### config.mk
export PLATFORM = asap7
export DESIGN_NAME = accum_seq
export DESIGN_NICKNAME = d
export VERILOG_FILES = /design/src/rtl/accum_seq.sv
export SDC_FILE = /design/constraint.sdc
export NUM_CORES = 1
export LEC_CHECK = 0
export BUFFER_PORTS_ARGS = -buffer_cell BUFx2_ASAP7_75t_R
export CORE_MARGIN = 2
export CORE_UTILIZATION = 50
export CORNER = TC
export DETAILED_ROUTE_END_ITERATION = 8
export PLACE_DENSITY_LB_ADDON = 0.12
export SYNTH_ARGS = -nofsm -noshare
export SYNTH_HDL_FRONTEND = slang
export SYNTH_SLANG_ARGS = --single-unit
### constraint.sdc
# times in ps, capacitances in fF
create_clock -name clk -period 785 [get_ports clk]
set_clock_uncertainty 15 [all_clocks]
set_input_delay 78.5 -clock clk [delete_from_list [all_inputs] [get_ports clk]]
set_output_delay 78.5 -clock clk [all_outputs]
set_load 5 [all_outputs]
### src/rtl/accum_seq.sv
// Sequencer in front of a pipelined FP32 accumulator. It feeds the elements of
// a data set into the accumulator, drains the pipeline for ACC_LAT cycles after
// the last element, then holds the captured sum and element count until the
// consumer takes them.
//
// state | meaning
// ------+----------------------------------------------------------------
// IDLE  | waiting for the first element of a new set
// ACCUM | set in progress, waiting for further elements
// DRAIN | last element accepted, flushing ACC_LAT cycles through the pipe
// HOLD  | result captured, waiting for out_ready
module accum_seq #(
    parameter int ACC_LAT = 5
) (
    input  logic        clk,
    input  logic        rst,
    input  logic        flush,
    input  logic [31:0] in_data,
    input  logic        in_valid,
    input  logic        in_last,
    output logic        in_ready,
    output logic [31:0] acc_x,
    output logic        acc_start,
    output logic        acc_en,
    output logic        acc_clr,
    input  logic [31:0] acc_r,
    output logic [31:0] out_data,
    output logic [15:0] out_count,
    output logic        out_valid,
    input  logic        out_ready
);

    typedef enum logic [1:0] {
        IDLE  = 2'd0,
        ACCUM = 2'd1,
        DRAIN = 2'd2,
        HOLD  = 2'd3
    } state_t;

    localparam logic [4:0] DRAIN_LAST = 5'(ACC_LAT - 1);

    state_t      state;
    state_t      state_nxt;
    logic [4:0]  drain_cnt;
    logic [15:0] elem_cnt;
    logic        fire;
    logic        drain_done;

    // Handshake qualification: reset and flush both block acceptance.
    always_comb begin
        in_ready   = ((state == IDLE) || (state == ACCUM)) && !flush && !rst;
        fire       = in_valid && in_ready;
        drain_done = (state == DRAIN) && (drain_cnt == DRAIN_LAST);
        acc_clr    = rst || flush;
    end

    // Next-state and accumulator-side outputs; rst/flush override everything.
    always_comb begin
        state_nxt = state;
        acc_x     = 32'h0000_0000;
        acc_en    = 1'b0;
        acc_start = 1'b0;
        if (fire) begin
            acc_x  = in_data;
            acc_en = 1'b1;
        end
        case (state)
            IDLE: begin
                if (fire) begin
                    acc_start = 1'b1;
                    state_nxt = in_last ? DRAIN : ACCUM;
                end
            end
            ACCUM: begin
                if (fire && in_last) begin
                    state_nxt = DRAIN;
                end
            end
            DRAIN: begin
                acc_en = 1'b1;
                if (drain_done) begin
                    state_nxt = HOLD;
                end
            end
            HOLD: begin
                if (out_valid && out_ready) begin
                    state_nxt = IDLE;
                end
            end
            default: state_nxt = IDLE;
        endcase
        if (rst || flush) begin
            acc_en    = 1'b0;
            state_nxt = IDLE;
        end
    end

    // State register.
    always_ff @(posedge clk) begin
        if (rst) begin
            state <= IDLE;
        end else begin
            state <= state_nxt;
        end
    end

    // Drain counter, element counter and result capture.
    always_ff @(posedge clk) begin
        if (rst) begin
            drain_cnt <= '0;
            elem_cnt  <= '0;
            out_data  <= '0;
            out_count <= '0;
            out_valid <= 1'b0;
        end else if (flush) begin
            drain_cnt <= '0;
            elem_cnt  <= '0;
            out_valid <= 1'b0;
        end else begin
            // Held at zero outside DRAIN so every DRAIN visit starts from zero.
            drain_cnt <= (state == DRAIN) ? drain_cnt + 5'd1 : 5'd0;
            if (fire) begin
                if (state == IDLE) begin
                    elem_cnt <= 16'd1;
                end else if (elem_cnt != 16'hFFFF) begin
                    elem_cnt <= elem_cnt + 16'd1;
                end
            end
            if (drain_done) begin
                out_data  <= acc_r;
                out_count <= elem_cnt;
                out_valid <= 1'b1;
            end else if ((state == HOLD) && out_ready) begin
                out_valid <= 1'b0;
            end
        end
    end

endmodule

==> summary.md, run 1 <==
| Metric | Value |
|---|---|
| Worst skew pair latency | 66 ps |
| Worst r2r src | state[1]$_SDFFE_PP0P_ |
| Unrepaired setup endpoints after global routing | no |
| CTS root buf | BUFx2 |
| CP max FO | 40 |
| Drt drc | 0 |
| Total power | 199 uW |
| Drt initial violations | 100 |
| Initial Util | 51.4% |
| PortBufs | 154 |
| Slew headroom | 19.1% |
| Status | complete, no violations |
| CTS Hold Bufs | 0 |
| Synth area leader | DFFHQNx1 |
| Global-route wire length before repair | 1.90 mm |
| Avg Vias per Cell | 6.49 |
| N_diodes | 0 |
| TNS Setup | 0 ps |
| Seq pwr share | 54.2% |
| Die W | 13.9 microns |
| Post-synth ARST share | 0% |
| Maxcap violations | 0 |
| Most common cell in the synthesized netlist | DFFHQNx1 |
| IO Pins | 155 |
| Sequential share of the synthesized area | 42.5% |
| Final wirelength | 1.21 mm |
| Stages on worst setup path | 5 |
| Total CTS buffers | 9 |
| Synthesized Nets | 469 |
| Final period utilization | 62.8% |
| Hold depth | 3 |
| Synth top area share | 42.5% |
| Post-synth top cells | DFFHQNx1 (72), INVx1 (65), OA211x2 (50), AND2x2 (41), OR2x2 (38) |
| HPWL after DPL | 962 microns |
| First-pass DRT Iterations | 2 |
| Fin nets | 611 |
| CTS Buffer Depth | 2 |
| Switching part of the total | 26.5% |
| Prevailing post-synth register cell | DFFHQNx1 |
| Mapped Area | 49.4 sq um |
| RePlAce Congestion | 0.546 |
| CP top delay family | simple AND/OR/NAND/NOR gates |
| Die area | 194 sq um |
| Row count | 36 |
| R2R setup slack | 389 ps |
| Sink Count | 72 |
| Reg clk slew, reported paths | 37 ps |
| CP cell instances | BUFx2 -> NOR2x1 -> AND3x1 -> OR2x2 -> BUFx2 |
| Max VDD drop | 0.00105 V |
| Combinational share of power | 8.4% |
| CTS tree | done |
| Layout area overhead | 27.4% |
| CP Capture Type | primary output |
| Clock network power share | 37.5% |
| Largest net degree at the start of global routing | 49 |
| Seq cells post-synth | 72 |
| R2r endpoint | out_data[7]$_SDFFE_PP0P_ |
| Int Power | 146 uW |
| H-tree Lvls | 3 |
| Setup Buffers After CTS | 0 |
| Post-synthesis cell type count | 26 |
| DR WL/cell | 1.96 microns |
| Worst Path Required | 692 ps |
| Switch Pwr | 52.7 uW |
| CTS resizes | 0 |
| Synth Instances | 399 |
| Via Count | 4011 |
| CP max stage delay | 138 ps |
| Most area-consuming cells after synthesis | DFFHQNx1 (42%), OA211x2 (12%), AND2x2 (7.3%) |
| WP data arrival | 400 ps |
| CP Launch Type | input pin |
| Core footprint | 96.1 sq um |
| Layout cell share with drive strength beyond 1 | 57.3% |
| Worst Hold End | state[0]$_SDFFE_PP0P_ |
| Crit Path Class | input pin to primary output |
| Vias in the first global route | 3804 |
| Leak | 0.0659 uW |
| Overall Global Routing Usage | 7.39% |
| Slew @ Worst Pin | 259 ps |
| Die Y | 13.9 microns |
| Post-route ant nets | 0 |
| Average cell area after synthesis | 0.124 sq um |
| Fmax | 2030 MHz |
| Fin. max-slew vios | 0 |
| PwrDens | 3160 nW/um^2 |
| HP Class | input pin to register |
| CP Buf/Inv Count | 2 |
| Final setup vio count | 0 |
| R2r worst-path depth | 6 |
| CP most frequent cell | BUFx2 |
| Filler cell count | 562 |
| Min Tclk post-route | 493 ps |
| Hold Vio Cnt, Final | 0 |
| Grt ovf | 0 |
| Slowest-stage cell, CP | AND3x1 |
| Synth warn | 1 |
| Hold Path Origin | in_last |
==> power by group through the flow <==
stage	registers, uW	clock network (uW)	logic, uW
2_1_floorplan	113	0	9.15
3_3_place_gp	113	0	16.6
3_5_place_dp	113	0	16.8
4_1_cts	108	75.8	16.8
5_1_grt	108	78.9	17.4
6_report	108	74.5	16.7
==> registers in the layout, indices dropped and copies added (netlist names) <==
register / flops
elem_cnt: 16
out_data: 32
out_count: 16
state: 2
drain_cnt: 5
out_valid: 1
==> metal layers <==
metal | GRT usage (%) | wire (microns) | vias up
M7 | 0 | 0 | -
M6 | 0 | 0 | 0
M5 | 3.80 | 95 | 0
M4 | 3.55 | 132 | 96
M3 | 13.5 | 529 | 281
M2 | 15.6 | 456 | 2028
M1 | - | - | 1606
==> worst register-to-register path, delay by kind of cell (launching register included) <==
kind,cells,stage delay (ps)
flip-flops,1,82
AO/OA/AOI/OAI,1,26
AND/OR/NAND/NOR,3,163
buffers and inverters,2,96
==> cell usage in the layout (no fill, tap or decap), types with 2 or more instances in the layout <==
cell type  synthesis  routed
BUFx3              1       2
INVx6              0       3
AOI221x1           2       2
OAI21x1            4       4
OR3x1              7       7
NAND2x1           24      24
AO21x1             8       8
AO32x1             6       6
AND3x1            17      17
AND2x2            41      41
OA21x2             9       9
BUFx2             23     163
INVx1             65      65
OA211x2           50      50
AND5x1             4       4
NOR2x1             5       5
AOI21x1            8       8
OR2x2             38      38
XOR2x2             2       2
DFFHQNx1          72      72
AND4x1             3       3
OR4x1              5       5
==> area by class of cell <==
cell class	count	area [sq um]	area share, %
multi-input combinational	237	23.7	37.6
sequential	72	21.0	33.3
timing repair buffer	156	11.4	18.1
inverter	65	2.84	4.52
tap	72	2.10	3.33
clock buffer	11	1.21	1.92
clock inverter	5	0.744	1.18
==> stage by stage <==
stage / area [sq um] / hold WS, ps / setup slack (ps) / instances / utilization [%]
final: 63.0 / 18.0 / 292 / 618 / 65.5
after global routing: 63.0 / 15.9 / 270 / 618 / 65.5
after CTS: 63.0 / 16.1 / 293 / 618 / 65.5
after detailed placement: 61.0 / 51.1 / 291 / 602 / 63.5
after global placement: 61.0 / 53.3 / 298 / 602 / 63.5
after floorplan: 49.4 / 46.2 / 457 / 399 / -
==> kinds of logic (layout without fill, tap and decap cells) <==
group                  Yosys count  after routing  synth area share, %
AND/OR/NAND/NOR                148            148                 27.1
buffers and inverters           90            237                 9.62
XOR/XNOR                         2              2                0.649
flip-flops                      72             72                 42.5
AO/OA/AOI/OAI                   87             87                 20.2
==> worst max-delay path by stage <==
stage	start	to	slack [ps]
6_report	rst	acc_en	292
5_1_grt	rst	acc_en	270
4_1_cts	rst	acc_en	293
3_5_place_dp	rst	elem_cnt[8]$_SDFFE_PP0P_	291
3_3_place_gp	rst	acc_en	298
2_1_floorplan	rst	acc_x[10]	457
(Power assumes the default switching activity.)
==> run 2, diff against run 1 <==
==> constraint.sdc (replaced) <==
# times in ps, capacitances in fF
create_clock -name clk -period 480 [get_ports clk]
set_clock_uncertainty 15 [all_clocks]
set_input_delay 48 -clock clk [delete_from_list [all_inputs] [get_ports clk]]
set_output_delay 48 -clock clk [all_outputs]
set_load 5 [all_outputs]
==> summary.md, run 2 (synthesis gave the netlist of run 1 again) <==
| Metric | Value |
|---|---|
| Status | complete, no violations |
| Stages on worst setup path | 4 |
| Slew headroom | 20.3% |
| Hold depth | 4 |
| Initial Util | 51.4% |
| Post-route ant nets | 0 |
| Int Power | 225 uW |
| HPWL after DPL | 959 microns |
| Max VDD drop | 0.00163 V |
| Slew @ Worst Pin | 255 ps |
| Avg Vias per Cell | 6.36 |
| TNS Setup | 0 ps |
| CTS root buf | BUFx2 |
| R2R setup slack | 117 ps |
| Worst skew pair latency | 64 ps |
| Largest regs | out_data: 32 flops, elem_cnt: 16 flops, out_count: 16 flops |
| First-pass DRT Iterations | 4 |
| RePlAce Congestion | 0.543 |
| Layout area overhead | 26.9% |
| Final setup vio count | 0 |
| Row count | 36 |
| Fin nets | 614 |
| Overall Global Routing Usage | 7.28% |
| PortBufs | 154 |
| Largest net degree at the start of global routing | 49 |
| Maxcap violations | 0 |
| CTS Buffer Depth | 2 |
| CP max FO | 37 |
| Clock network power share | 32.6% |
| Switch Pwr | 77.6 uW |
| Worst Hold End | state[0]$_SDFFE_PP0P_ |
| Max FFs per register | 32 |
| Hold Vio Cnt, Final | 0 |
| Final period utilization | 77.8% |
| WP data arrival | 310 ps |
| Worst hold slack | 4.02 ps |
| R2r worst-path depth | 6 |
| Die W | 13.9 microns |
| H-tree Lvls | 3 |
| CP max stage delay | 79 ps |
| Die Y | 13.9 microns |
| Switching part of the total | 25.7% |
| Worst r2r src | state[1]$_SDFFE_PP0P_ |
| Total CTS buffers | 9 |
| IO Pins | 155 |
| CP Launch Type | register |
| HP Class | input pin to register |
| Vias in the first global route | 3686 |
| Most common cell after layout, fill and taps aside | BUFx2 |
| Grt ovf | 0 |
| Drt drc | 0 |
| Combinational share of power | 9.1% |
| PwrDens | 4820 nW/um^2 |
| Min Tclk post-route | 373 ps |
| Slowest-stage cell, CP | DFFHQNx1 |
| Worst Path Required | 417 ps |
| CP Launch Point | state[1]$_SDFFE_PP0P_ |
| Seq pwr share | 58.3% |
| DR WL/cell | 1.94 microns |
| CP cell instances | AND3x1 -> BUFx3 -> OR2x2 -> BUFx2 |
| Most frequent cells in the layout | BUFx2 (164), DFFHQNx1 (72), INVx1 (65) |
| Core footprint | 96.1 sq um |
| Hold Path Origin | in_last |
| N_diodes | 0 |
| Fmax | 2680 MHz |
| Unrepaired setup endpoints after global routing | no |
| Final wirelength | 1.21 mm |
| Die area | 194 sq um |
| Biggest register | out_data |
| Sink Count | 72 |
| Fin. max-slew vios | 0 |
| Reg clk slew, reported paths | 36 ps |
| Leak | 0.0660 uW |
| Drt initial violations | 109 |
| Global-route wire length before repair | 1.84 mm |
| R2r endpoint | out_count[5]$_SDFFE_PP0P_ |
| Via Count | 3943 |
| Crit Path Class | register to primary output |
| CP top delay family | simple AND/OR/NAND/NOR gates |
| CP Buf/Inv Count | 2 |
| CP Capture Type | primary output |
| CTS tree | done |
| Layout cell share with drive strength beyond 1 | 57.5% |
==> run 2: changes by cell type in the layout (fill, tap and decap cells not counted), sizes merged <==
cell     delta
BUF         +3
CKINVDC     -1
==> run 2: layout make-up <==
type,count,area [sq um]
Clock buffer,11,0.977
Clock inverter,4,0.335
Fill cell,551,33.4
Inverter,65,2.84
Multi-Input combinational cell,237,23.7
Sequential cell,72,21.0
Tap cell,72,2.10
Timing Repair Buffer,159,11.8
==> run 2: worst reg2reg max path, stage by stage, from the launching register on <==
cell and delay, ps:
DFFHQNx1 78, INVx1 32, AND5x1 55, AND3x1 75
BUFx6f 50, NAND2x1 17, OA211x2 36
==> run 2: power by group through the flow <==
| stage | clock network (uW) | logic [uW] | registers, uW |
|---|---|---|---|
| after global routing | 105 | 28.6 | 176 |
| after floorplan | 0 | 14.9 | 184 |
| final | 98.5 | 27.5 | 176 |
| after detailed placement | 0 | 27.5 | 185 |
| after CTS | 100 | 27.7 | 176 |
| after global placement | 0 | 27.3 | 185 |
==> run 2: how the worst max path moves through the flow <==
stage / end / slack, ps
final: acc_en / 107
after global routing: acc_en / 92
after CTS: acc_en / 108
after detailed placement: out_count[2]$_SDFFE_PP0P_ / 125
after global placement: out_count[4]$_SDFFE_PP0P_ / 132
after floorplan: out_data[11]$_SDFFE_PP0P_ / 162
==> run 2: what timing repair did <==
action                     4_1_cts  5_1_grt
setup buffers                    0        0
gates resized for setup          0        0
hold buffers                     1        0
hold endpoints to repair         1        0
setup endpoints to repair        0        0
==> run 2: routing by layer <==
layer  wire length, microns  part of all wire, %  vias up  GRT usage [%]
M7                        0                    0        -              0
M6                        0                    0        0              0
M5                       96                  8.0        0           4.10
M4                      148                   12      102           3.88
M3                      510                   42      282           12.8
M2                      450                   37     1948           15.2
M1                        -                    -     1611              -
==> run 2: per-stage QoR <==
stage / total power [uW] / instance area (sq um) / utilization (%) / instances / setup WS, ps
floorplan: 199 / 49.4 / - / 399 / 162
global route: 310 / 62.7 / 65.3 / 620 / 91.8
CTS: 304 / 62.7 / 65.3 / 620 / 108
global placement: 212 / 61.3 / 63.8 / 604 / 132
finish: 302 / 62.7 / 65.3 / 620 / 107
detailed placement: 212 / 61.3 / 63.8 / 604 / 125
